<file path="src/rtl/adder_pkg.sv">
// Shared definitions for the segmented pipelined add/subtract unit.
package adder_pkg;

  localparam int DEF_WIDTH = 16;
  localparam int DEF_SEG_W = 4;

  function automatic int nseg(input int width, input int seg_w);
    return width / seg_w;
  endfunction

  // Per-stage payload at the default widths; the top declares the same shape at its own WIDTH.
  typedef struct packed {
    logic [DEF_WIDTH-1:0] sum;
    logic                 carry;
    logic                 msb_cin;
    logic [DEF_WIDTH-1:0] a;
    logic [DEF_WIDTH-1:0] b;
  } seg_payload_t;

endpackage

</file>
<file path="src/rtl/adder_seg_stage.sv">
// One pipeline stage: resolves segment IDX of the sum and registers the payload.
module adder_seg_stage
  import adder_pkg::*;
#(
  parameter int  WIDTH = DEF_WIDTH,
  parameter int  SEG_W = DEF_SEG_W,
  parameter int  IDX   = 0,
  parameter type PL_T  = seg_payload_t
) (
  input  logic clk,
  input  logic rst_n,
  input  logic adv_i,
  input  logic valid_i,
  input  PL_T  pl_i,
  output logic valid_o,
  output PL_T  pl_o
);

  logic             valid_q, valid_d;
  PL_T              pl_q, pl_d;
  logic [SEG_W-1:0] a_seg, b_seg, s_seg;
  logic             c_seg;

  always_comb begin
    a_seg          = pl_i.a[IDX*SEG_W +: SEG_W];
    b_seg          = pl_i.b[IDX*SEG_W +: SEG_W];
    {c_seg, s_seg} = {1'b0, a_seg} + {1'b0, b_seg} + (SEG_W+1)'(pl_i.carry);
    valid_d        = valid_q;
    pl_d           = pl_q;
    if (adv_i) begin
      valid_d                         = valid_i;
      pl_d                            = pl_i;
      pl_d.sum[IDX*SEG_W +: SEG_W]    = s_seg;
      pl_d.carry                      = c_seg;
      // Carry into the segment MSB recovered from its sum bit; only the top stage's copy is used.
      pl_d.msb_cin = a_seg[SEG_W-1] ^ b_seg[SEG_W-1] ^ s_seg[SEG_W-1];
    end
  end

  always_ff @(posedge clk) begin
    if (!rst_n) begin
      valid_q <= 1'b0;
      pl_q    <= '0;
    end else begin
      valid_q <= valid_d;
      pl_q    <= pl_d;
    end
  end

  assign valid_o = valid_q;
  assign pl_o    = pl_q;

endmodule

</file>
<file path="src/rtl/pipelined_adder.sv">
// WIDTH-bit add/subtract with one SEG_W-bit segment resolved per stage and valid/ready flow control.
module pipelined_adder
  import adder_pkg::*;
#(
  parameter int WIDTH = DEF_WIDTH,
  parameter int SEG_W = DEF_SEG_W
) (
  input  logic             clk,
  input  logic             rst_n,
  input  logic             in_valid,
  output logic             in_ready,
  input  logic [WIDTH-1:0] a,
  input  logic [WIDTH-1:0] b,
  input  logic             cin,
  input  logic             sub,
  output logic             out_valid,
  input  logic             out_ready,
  output logic [WIDTH-1:0] s,
  output logic             cout,
  output logic             ovf
);

  localparam int NSEG = nseg(WIDTH, SEG_W);

  if (SEG_W < 1 || WIDTH < SEG_W || (WIDTH % SEG_W) != 0) begin : g_bad_cfg
    $error("pipelined_adder: WIDTH must be a positive multiple of SEG_W");
  end

  typedef struct packed {
    logic [WIDTH-1:0] sum;
    logic             carry;
    logic             msb_cin;
    logic [WIDTH-1:0] a;
    logic [WIDTH-1:0] b;
  } pl_t;

  pl_t             pl_in;
  pl_t             pl_out [NSEG];
  logic [NSEG-1:0] valid;
  logic [NSEG-1:0] adv;

  // Subtract folds into an add: invert b and flip the carry once at entry.
  always_comb begin
    pl_in         = '0;
    pl_in.a       = a;
    pl_in.b       = b ^ {WIDTH{sub}};
    pl_in.carry   = cin ^ sub;
  end

  for (genvar k = 0; k < NSEG; k++) begin : g_stage
    // A stage may advance unless it and every stage below it hold a beat that cannot leave.
    assign adv[k] = out_ready | ~(&valid[NSEG-1:k]);

    if (k == 0) begin : g_first
      adder_seg_stage #(.WIDTH(WIDTH), .SEG_W(SEG_W), .IDX(k), .PL_T(pl_t)) u_stage (
        .clk     (clk),
        .rst_n   (rst_n),
        .adv_i   (adv[k]),
        .valid_i (in_valid),
        .pl_i    (pl_in),
        .valid_o (valid[k]),
        .pl_o    (pl_out[k])
      );
    end else begin : g_rest
      adder_seg_stage #(.WIDTH(WIDTH), .SEG_W(SEG_W), .IDX(k), .PL_T(pl_t)) u_stage (
        .clk     (clk),
        .rst_n   (rst_n),
        .adv_i   (adv[k]),
        .valid_i (valid[k-1]),
        .pl_i    (pl_out[k-1]),
        .valid_o (valid[k]),
        .pl_o    (pl_out[k])
      );
    end
  end

  assign in_ready  = adv[0] & rst_n;
  assign out_valid = valid[NSEG-1];
  assign s         = pl_out[NSEG-1].sum;
  assign cout      = pl_out[NSEG-1].carry;
  assign ovf       = pl_out[NSEG-1].carry ^ pl_out[NSEG-1].msb_cin;

  logic unused_ok;
  assign unused_ok = ^{pl_out[NSEG-1].a, pl_out[NSEG-1].b};

endmodule

</file>
<file path="config.mk">
export PLATFORM = ihp-sg13g2
export DESIGN_NAME = pipelined_adder
export DESIGN_NICKNAME = d
export VERILOG_FILES = /design/src/rtl/adder_pkg.sv /design/src/rtl/adder_seg_stage.sv /design/src/rtl/pipelined_adder.sv
export SDC_FILE = /design/constraint.sdc
export NUM_CORES = 1
export LEC_CHECK = 0
export BUFFER_PORTS_ARGS = -buffer_cell sg13g2_buf_1
export CAP_MARGIN = 25
export CELL_PAD_IN_SITES_DETAIL_PLACEMENT = 0
export CELL_PAD_IN_SITES_GLOBAL_PLACEMENT = 2
export CORE_MARGIN = 20
export CORE_UTILIZATION = 35
export DETAILED_ROUTE_END_ITERATION = 10
export PLACE_DENSITY = 0.7
export SLEW_MARGIN = 10
export SYNTH_ARGS = -nofsm -noshare
export SYNTH_HDL_FRONTEND = slang
export SYNTH_SLANG_ARGS = --single-unit
</file>
<file path="constraint.sdc">
create_clock -name clk -period 1.55 [get_ports clk]
set_input_delay 0.2325 -clock clk [delete_from_list [all_inputs] [get_ports clk]]
set_output_delay 0.2325 -clock clk [all_outputs]
set_load 0.02 [all_outputs]
</file>
# After elaboration in Yosys (flattened, before gate mapping)
# Index checks and enable logic that the tools add are counted.
# word_totals
register_bits	145
latch_bits	0
mem_bits_rw	0
rom_bits	0
input_bits	38
out_inout_bits	20
word_cells	44
n_memories	0
# op_classes
add_sub_neg	8
mul	0
div	0
magnitude_cmp	0
eq_ne	0
n_shift	0
mux	0
bitwise	14
n_reduce_logical	3
# op_table
op	n
$add A4 B4 Y5	4
$add A5 B1 Y5	4
$xor A16 B16 Y16	1
$not A1 Y1	4
$or A1 B1 Y1	4
$reduce_and A4 Y1	1
$xor A1 B1 Y1	4
$reduce_and A3 Y1	1
$reduce_and A2 Y1	1
$and A1 B1 Y1	1

# Depth between registers and ports, before layout
# Gate-level depths: netlist of the first run.
# depth
ltp_word	4
depth_mapped	10
ltp_nobuf	7

# Modules after synthesis
# Synthesis of the first run repeated with hierarchy kept, for this count alone.
# unflattened
hier_cells	839
hier_area_um2	17942.3
# modules_own_cells
module	instances	cells_per_inst	area_each_um2	seq_area_each_um2
adder_seg_stage (g_stage[0].g_first.u_stage ...)	2	202	4358.1	2498.4
adder_seg_stage (g_stage[3].g_rest.u_stage)	1	203	4459.7	2498.4
adder_seg_stage (g_stage[1].g_rest.u_stage)	1	205	4405.3	2498.4
pipelined_adder	1	27	361.1	0.0

# Least setup slack after synthesis of the first run
# No wires, ideal clock.
# synth_path
kind	register to register
startpoint	register g_stage[3].g_rest.u_stage.valid_q
endpoint	register g_stage[1].g_rest.u_stage.pl_q (netlist bit g_stage[1].g_rest.u_stage.pl_o[37])
setup_time_ns	0.117
t_arrival_ns	1.109
t_required_ns	1.433
slack_ns	0.324
stages_incl_launch_ff	10
path_buffers	4
period_less_slack_ns	1.226
path_cell_list	dfrbpq_1 nor2b_2 buf_8 and2_1 buf_8 and2_1 buf_8 buf_16 mux2_1 and2_1
# synth_via
elab_chain_cells	3
# synth_lines
element	line	source
start: declaration	adder_seg_stage.sv:19	logic valid_q, valid_d;
start signal: assignment	adder_seg_stage.sv:45	valid_q <= valid_d;
$reduce_and A3 Y1	pipelined_adder.sv:52	assign adv[k] = out_ready | ~(&valid[NSEG-1:k]);
$not A1 Y1	pipelined_adder.sv:52	
$or A1 B1 Y1	pipelined_adder.sv:52	
end signal: assignment	adder_seg_stage.sv:46	pl_q <= pl_d;
end: declaration	adder_seg_stage.sv:20	PL_T pl_q, pl_d;
# Every way passes these cells.
# A chain may end at the register's enable or synchronous reset.

# Worst setup path in the final report of the first run
# layout_path
startpoint	register g_stage[3].g_rest.u_stage.valid_q
endpoint	output in_ready
# layout_via
elab_chain_cells	4
# layout_lines
element	line	source
$reduce_and A4 Y1	pipelined_adder.sv:52	
$not A1 Y1	pipelined_adder.sv:52	
$or A1 B1 Y1	pipelined_adder.sv:52	
$and A1 B1 Y1	pipelined_adder.sv:77	assign in_ready = adv[0] & rst_n;
end: declaration	pipelined_adder.sv:11	output logic in_ready,
# Every way passes these cells.

==> impl_results.md, run 1 <==
- Cts bufs inserted: 17
- Diode count: 0
- FP Rows: 42
- Peak VDD IR: 0.00525 V
- Fmax: 0.738 GHz
- Reg2reg path depth: 6
- Largest net degree at the start of global routing: 17
- Initial antenna violation count: 0
- Distinct cells, synth: 33
- Worst reg2reg endpoint: g_stage[1].g_rest.u_stage.pl_o[27]
- Hold Crit Class: input port to register
- DRT Metal2 WL: between 7000 and 8000 um
- Metal4 WL: around 75 um
- Port bufs: 57
- Crit path to: in_ready
- First-pass GRT wire length: 22700 um
- WL/cell: between 20 and 25 um
- Reg2reg start: g_stage[3].g_rest.u_stage.valid_o
- RSZ-0062 raised after global routing: no
- Post-Syn Instances: 500
- Die Y: just over 200 um
- Dpl hpwl: 11200 um
- Clock Sinks: between 90 and 100
- Clk buf depth: 2
- CP Capture Type: output port
- GPL Wtd Cong: 0.519
- Failing checks: fanout limit
- DR DRC count: 0
- Worst hold slack: 140 ps
- Place WS: a little under 200 ps
- Syn Area/Cell: roughly 18 um^2
- Post-route insts no fill: slightly below 700
- WP data arrival: between 1000 and 1500 ps
- Setup ws final: around 200 ps
- Warnings from Yosys: 1
- Final ANT Viol Nets: 0
- Outcome: finished, violations left
- Final hold violations: 0
- Max-Slew Margin vs Limit: between 90% and 100%
- Worst skew pair latency: 300 ps
- CP startpoint: g_stage[3].g_rest.u_stage.valid_o
- Setup CP Type: register to output port
- Gr ovfl total: 0
- Ys flop type: dfrbpq_1
- Placed insts: ~640
- Mapped Area: just over 9000 um^2
- Slew @ Worst Pin: ~230 ps
- Initial Util: between 30% and 40%
- CP Max Fanout: 4
- Die W: 202 um
- Worst path required time: 1320 ps
- Min-delay src: in_valid
- Max Slew Vio Count: 0
- Setup Skew: about 7 ps
- Vias in the first global route: approximately 3600
- Die Area: approximately 41000 um^2
- Final min period: approximately 1400 ps
- CTS tree: done
- Fin crit share: between 80 and 90%
- Final WL: roughly 14000 um
- Share of cells above drive strength 1: under 10%
- IO Pins: 58
- Final nets: 702
- Root Driver: buf_8
- Max-fanout violation count: 1
- Detailed router's first-iteration violation count: 139
- Critical path startpoint category: register
- Count of state elements after synthesis: just under 100
- Metal3 routed WL: ~6800 um
- Max-cap viol count: 0
- Tot Pwr: around 6.4 mW
- Vias per std cell: 4.96
- Clock-pin slew on the worst setup and hold paths: 30 ps
- FF-to-FF setup slack: between 200 and 300 ps
- Setup violations, final: 0
- Cell Pwr Density: a little under 600 nW/um^2
- Setup TNS Final: 0 ps
- Register area share after synthesis: 51.5%
- Leakage: approximately 1000 nW
- Area delta synth->final: 19.1%
- Most frequent cells in the layout: dfrbpq_1, tiehi, buf_1
- CTS HTree Levels: 4
- Via Count: around 3400
- Std-Cell Core Area: 25700 um^2
- Tap cells: 0
- Drt first pass iters: 4
- All-Layer GR Usage: under 10%
-- cell usage after synthesis (7+ instances only) --
| cell | n | share of area [%] |
|---|---|---|
| a21oi_1 | 17 | 1.7 |
| a221oi_1 | 8 | 1.3 |
| and2_1 | 86 | 8.5 |
| buf_1 | 32 | 2.5 |
| buf_2 | 8 | 0.79 |
| dfrbpq_1 | 97 | 52 |
| inv_1 | 7 | 0.41 |
| mux2_1 | 60 | 12 |
| nand2_1 | 23 | 1.8 |
| nand2b_1 | 12 | 1.2 |
| nor2_1 | 22 | 1.7 |
| nor2b_1 | 7 | 0.69 |
| nor3_1 | 7 | 0.69 |
| o21ai_1 | 38 | 3.7 |
| xnor2_1 | 30 | 4.7 |
| xor2_1 | 13 | 2.0 |
-- per-layer routing --
metal | up-vias | global-route usage, % | part of all wire [%]
Metal5 | - | 0 | 0
Metal4 | 0 | 0 | 0.53
Metal3 | 19 | 8.57 | 48
Metal2 | 1367 | 11.1 | 52
Metal1 | 1975 | - | -
-- metrics by stage --
stage               instance area, um^2  utilization (%)
floorplan                          9920                -
global placement                  10100             39.4
detailed placement                10100             39.4
CTS                               11000             42.7
global route                      11000             42.8
finish                            11000             42.8
-- sequential cells by signal, indices dropped and copies added (netlist names) --
| name | flops |
|---|---|
| g_stage.g_first.u_stage.pl_o | 29 |
| g_stage.g_first.u_stage.valid_o | 1 |
| g_stage.g_rest.u_stage.valid_o | 3 |
| g_stage.g_rest.u_stage.pl_o | 64 |
-- power by group --
group | internal, mW | switching [mW]
registers | 3.56 | 0.0622
clock network | 1.57 | 0.772
logic | 0.199 | 0.187
-- cell type report --
class | instances | area (um^2)
multi-input combinational | 346 | 3930
clock buffer | 17 | 749
timing repair buffer | 97 | 719
sequential | 97 | 4750
inverter | 8 | 45.4
tie | 97 | 704
clock inverter | 15 | 81.6
fill | 1568 | 14700
-- worst max-delay path, stage by stage, from the launching register on --
cell and delay (ps):
dfrbpq_1 190, nor2b_2 140, and4_2 200, nand2b_2 120
inv_2 50, buf_1 120
-- repair_timing --
item,4_1_cts,5_1_grt
hold buffers,0,0
gates resized for setup,1,0
hold endpoints to repair,0,0
setup buffers,0,3
pin swaps,0,1
endpoints found under the setup margin,1,1
-- kinds of logic (layout without fill, tap and decap cells) --
kind of cell              count (synthesis)  after routing  share of synthesized area, %
buffers and inverters                    56            137                          5.79
other                                     1             97                        0.0787
AOI/OAI and AO/OA                        66             66                          7.04
DFF                                      97             97                          51.5
xor gates and xnor gates                 43             43                          6.77
muxes                                    60             60                          11.8
and+or+nand+nor                         177            177                          17.0
-- how the worst min path moves through the flow --
stage	to	slack, ps	cells after the start
after global placement	g_stage[0].g_first.u_stage.pl_o[36]	290	2
after detailed placement	g_stage[0].g_first.u_stage.pl_o[36]	300	2
after CTS	g_stage[0].g_first.u_stage.valid_o	130	3
final	g_stage[0].g_first.u_stage.valid_o	140	3
after global routing	g_stage[0].g_first.u_stage.valid_o	130	3
after floorplan	g_stage[0].g_first.u_stage.pl_o[36]	270	2
(Power assumes the default switching activity.)
==> run 2: changes to the inputs <==
CORE_MARGIN = 22   (was 20)
==> run 2 against run 1 <==
The run still ends with fanout limit unresolved. Via count is essentially flat. Wire length shrank 0.34%. Global-route usage shrank 0.13 points. Die area grew 4.0%. Non-clock buffer count grew 2. Hold slack gained 12 ps. Sequential power is essentially flat. Count of clock-buffer cells in the layout is the same. Critical endpoint unchanged. Largest power group unchanged. Highest routed layer unchanged.
==> impl_results.md, run 2 (synthesis gave the netlist of run 1 again) <==
- Vias per std cell: ~5
- Most frequent cells in the layout: dfrbpq_1, tiehi, buf_1
- CTS HTree Levels: 4
- Std-Cell Core Area: 25700 um^2
- FF-to-FF setup slack: 280 ps
- Share of cells above drive strength 1: about 4.4%
- Clk buf depth: 2
- Setup violations, final: 0
- Reg2reg path depth: 6
- Gr ovfl total: 0
- Min-delay src: in_valid
- Dpl hpwl: roughly 11000 um
- Post-route insts no fill: a little under 700
- All-Layer GR Usage: under 10%
- Port bufs: 57
- Max-fanout violation count: 1
- Setup Skew: 2.26 ps
- Initial Util: a little over a third
- WL/cell: slightly above 20 um
- CP Max Fanout: 4
- WP data arrival: about 1100 ps
- Largest net degree at the start of global routing: 17
- Diode count: 0
- Failing checks: fanout limit
- Final WL: 14100 um
- Hold worst-path end: g_stage[0].g_first.u_stage.valid_o
- CP Capture Type: output port
- GPL Wtd Cong: 0.511
- Via Count: between 3000 and 4000
- Leakage: 968 nW
- Cts bufs inserted: 17
- Worst skew pair latency: 300 ps
- Die Y: between 200 and 250 um
- CTS tree: done
- CP startpoint: g_stage[3].g_rest.u_stage.valid_o
- Tot Pwr: between 6 and 7 mW
- Final min period: between 1000 and 1500 ps
- Area delta synth->final: 19.8%
- RSZ-0062 raised after global routing: no
- Clock-pin slew on the worst setup and hold paths: about 30 ps
- Max-cap viol count: 0
- Peak VDD IR: approximately 0.0044 V
- Outcome: finished, violations left
- Setup ws final: roughly 190 ps
- Cts hold-fix bufs: 0
- Vias in the first global route: 3648
- Die W: between 200 and 250 um
- Drt first pass iters: 4
- Fmax: between 0.7 and 0.8 GHz
- Fin crit share: between 80% and 90%
- Tap cells: 0
- Cell Pwr Density: 574 nW/um^2
- Hold Crit Class: input port to register
- Critical path startpoint category: register
- Hold path depth: 3
- Slew @ Worst Pin: around 260 ps
- Initial antenna violation count: 0
- Clock Sinks: 97
- Worst reg2reg endpoint: g_stage[1].g_rest.u_stage.pl_o[24]
- Max-Slew Margin vs Limit: roughly 90%
- Final ANT Viol Nets: 0
- Die Area: roughly 43000 um^2
- Final nets: about 700
- FP Rows: 42
- Setup TNS Final: 0 ps
- DR DRC count: 0
- Final hold violations: 0
- Place WS: roughly 190 ps
- IO Pins: 58
- Max Slew Vio Count: 0
- Root Driver: buf_8
- Reg2reg start: g_stage[3].g_rest.u_stage.valid_o
- First-pass GRT wire length: between 20000 and 25000 um
- Setup CP Type: register to output port
- Max reg flops: 64
- Placed insts: around 650
- Detailed router's first-iteration violation count: 100
- Worst path required time: 1320 ps
run 2: how the worst max path moves through the flow:
stage	endpoint	slack (ps)
3_3_place_gp	g_stage[0].g_first.u_stage.pl_o[22]	220
2_1_floorplan	g_stage[1].g_rest.u_stage.pl_o[37]	320
6_report	in_ready	190
3_5_place_dp	g_stage[1].g_rest.u_stage.pl_o[10]	190
5_1_grt	in_ready	70
4_1_cts	in_ready	20
run 2: power by group:
| group | total, mW | internal [mW] | switching, mW |
|---|---|---|---|
| logic | 0.391 | 0.204 | 0.188 |
| registers | 3.62 | 3.56 | 0.0625 |
| clock network | 2.33 | 1.57 | 0.757 |
| total | 6.34 | 5.34 | 1.01 |
run 2: critical path: stages (launching register included):
cell and delay, ps:
dfrbpq_1 190, nor2b_2 140, and4_2 210, nand2b_2 120, inv_2 50, buf_1 120
run 2: stage by stage:
stage | util, % | instance area (um^2) | hold WS, ps
after floorplan | - | 9920 | 266
after global placement | 39.7 | 10200 | 301
after detailed placement | 39.7 | 10200 | 297
after CTS | 43.0 | 11000 | 140
after global routing | 43.0 | 11000 | 145
final | 43.0 | 11000 | 152
run 2: timing repair:
action                                  in CTS  in global routing
resized for setup                            1                  0
setup buffers                                0                  2
pin swaps                                    0                  1
endpoints found under the setup margin       1                  1
run 2: cell type report:
type / instances / area [um^2]
multi-input combinational: 346 / 3930
clock inverter: 15 / 81.6
clock buffer: 17 / 749
timing repair buffer: 99 / 787
tie: 97 / 704
fill: 1574 / 14600
sequential: 97 / 4750
inverter: 8 / 45.4
run 2: per-layer routing:
| layer | GRT usage (%) | vias up | wire [um] |
|---|---|---|---|
| Metal4 | 0 | 0 | 24 |
| Metal2 | 10.5 | 1366 | 7120 |
| Metal3 | 8.50 | 10 | 6960 |
| Metal1 | - | 1986 | - |
| Metal5 | 0 | - | 0 |
==> run 3: changes to the inputs <==
REMOVE_ABC_BUFFERS = 1   (was not set)
==> run 3 against run 2 <==
The flow still finishes with violations (fanout limit). Count of clock-buffer cells in the layout unchanged. Clock skew increased by 7.5 ps. Die area stayed put. Sequential share of layout area down 0.078 points. Core utilization grew 0.078 points. Critical path type unchanged.
==> impl_results.md, run 3 (synthesis gave the netlist of run 1 again) <==
- Outcome: finished, violations left
- Failing checks: fanout limit
- Finished Cell Area: about 11000 um^2
- Post-route insts no fill: just under 700
- Final WL: between 10000 and 15000 um
- Post-DP Area: ~10000 um^2
- Fmax: 0.711 GHz
- Std-Cell Core Area: roughly 26000 um^2
- Max-Slew Margin vs Limit: between 90% and 100%
- Most frequent cells in the layout: dfrbpq_1, tiehi, buf_1
- WL/cell: 21.4 um
- Detailed router's first-iteration violation count: approximately 110
- CP Max Fanout: 5
- Final min period: between 1000 and 1500 ps
- Tot Pwr: between 6 and 7 mW
- Worst skew pair latency: around 300 ps
- Final ANT Viol Nets: 0
- Max-cap viol count: 0
- Setup TNS Final: 0 ps
- Cts bufs inserted: 17
- Drt first pass iters: 5
- Dpl hpwl: 11700 um
- First-pass GRT wire length: 23400 um
- Clk buf depth: 2
- Multi-input logic area: 3930 um^2
- Max-fanout violation count: 1
- Max reg flops: 64
- IO Pins: just under 60
- Vias per std cell: 5.04
- Diode count: 0
- Clock Sinks: 97
- Hold Crit Class: input port to register
- Final nets: 710
- Worst path required time: 1320 ps
- GPL Wtd Cong: around 0.5
- Clock-pin slew on the worst setup and hold paths: ~30 ps
- All-Layer GR Usage: ~4.9%
- Die Area: approximately 43000 um^2
- Largest net degree at the start of global routing: 17
- Placed insts: roughly 650
- Setup violations, final: 0
- Vias in the first global route: roughly 3800
- Worst hold slack: between 150 and 200 ps
- Tap cells: 0
- Port bufs: between 50 and 60
- WP data arrival: roughly 1200 ps
- Gr ovfl total: 0
- Initial antenna violation count: 0
- CP Capture Type: output port
- Hold path depth: 3
- Cell Pwr Density: 575 nW/um^2
- FP Rows: 42
- Die W: 206 um
- Reg2reg path depth: 8
- DR DRC count: 0
- Via Count: 3455
- Root Driver: buf_8
- Setup CP Type: register to output port
- CTS tree: done
- Setup ws final: 144 ps
- Critical path startpoint category: register
- Post-route core utilization: 43.1%
- Register area: around 4800 um^2
- Initial Util: between 30% and 40%
- Die Y: ~210 um
- Peak VDD IR: 0.00976 V
- Fillers: between 1500 and 2000
- CTS HTree Levels: 4
- Setup Skew: about 9.8 ps
- Leakage: ~970 nW
- Area delta synth->final: 20.1%
- Cts hold-fix bufs: 0
- Place WS: approximately 200 ps
- Slew @ Worst Pin: between 200 and 250 ps
- Share of cells above drive strength 1: ~4.5%
- Final hold violations: 0
- Fin crit share: about nine tenths
- Max Slew Vio Count: 0
==> run 3: cell count changes in the layout (fill, tap and decap cells not counted) <==
cell   delta
buf_1     +5
buf_2     +4
buf_8     -1
buf_4     -2
==> run 3: what timing repair did <==
action | in CTS | in global routing
setup buffers | 0 | 4
setup endpoints to repair | 0 | 1
resized for setup | 0 | 1
==> run 3: routing by layer <==
metal / up-vias / GRT usage [%] / routed length [um]
Metal3: 27 / 7.69 / 6280
Metal5: - / 0 / 0
Metal2: 1428 / 12.2 / 8150
Metal4: 0 / 0 / 212
Metal1: 2000 / - / -
==> run 3: path summary, 6_finish.rpt <==
kind	from	end	slack (ps)
setup / recovery	g_stage[3].g_rest.u_stage.valid_o	in_ready	140
hold / removal	in_valid	g_stage[0].g_first.u_stage.valid_o	160
setup reg to reg	g_stage[3].g_rest.u_stage.valid_o	g_stage[0].g_first.u_stage.pl_o[35]	260
hold reg to reg	g_stage[0].g_first.u_stage.pl_o[36]	g_stage[0].g_first.u_stage.pl_o[36]	290
==> run 3: critical path: stages (launching register included) <==
cell and delay (ps):
dfrbpq_1 190, nor2b_2 170, and4_2 230, nand2b_2 130, inv_2 40, buf_1 110
==> run 3: where the power goes <==
part | internal (mW) | switching [mW]
sequential | 3.56 | 0.0597
combinational | 0.200 | 0.189
clock | 1.57 | 0.780
==> run 3: layout make-up <==
cell class	instances	area share, %
Clock buffer	17	6.77
Clock inverter	15	0.738
Inverter	8	0.410
Multi-Input combinational cell	346	35.5
Sequential cell	97	42.9
Tie cell	97	6.36
Timing Repair Buffer	105	7.29
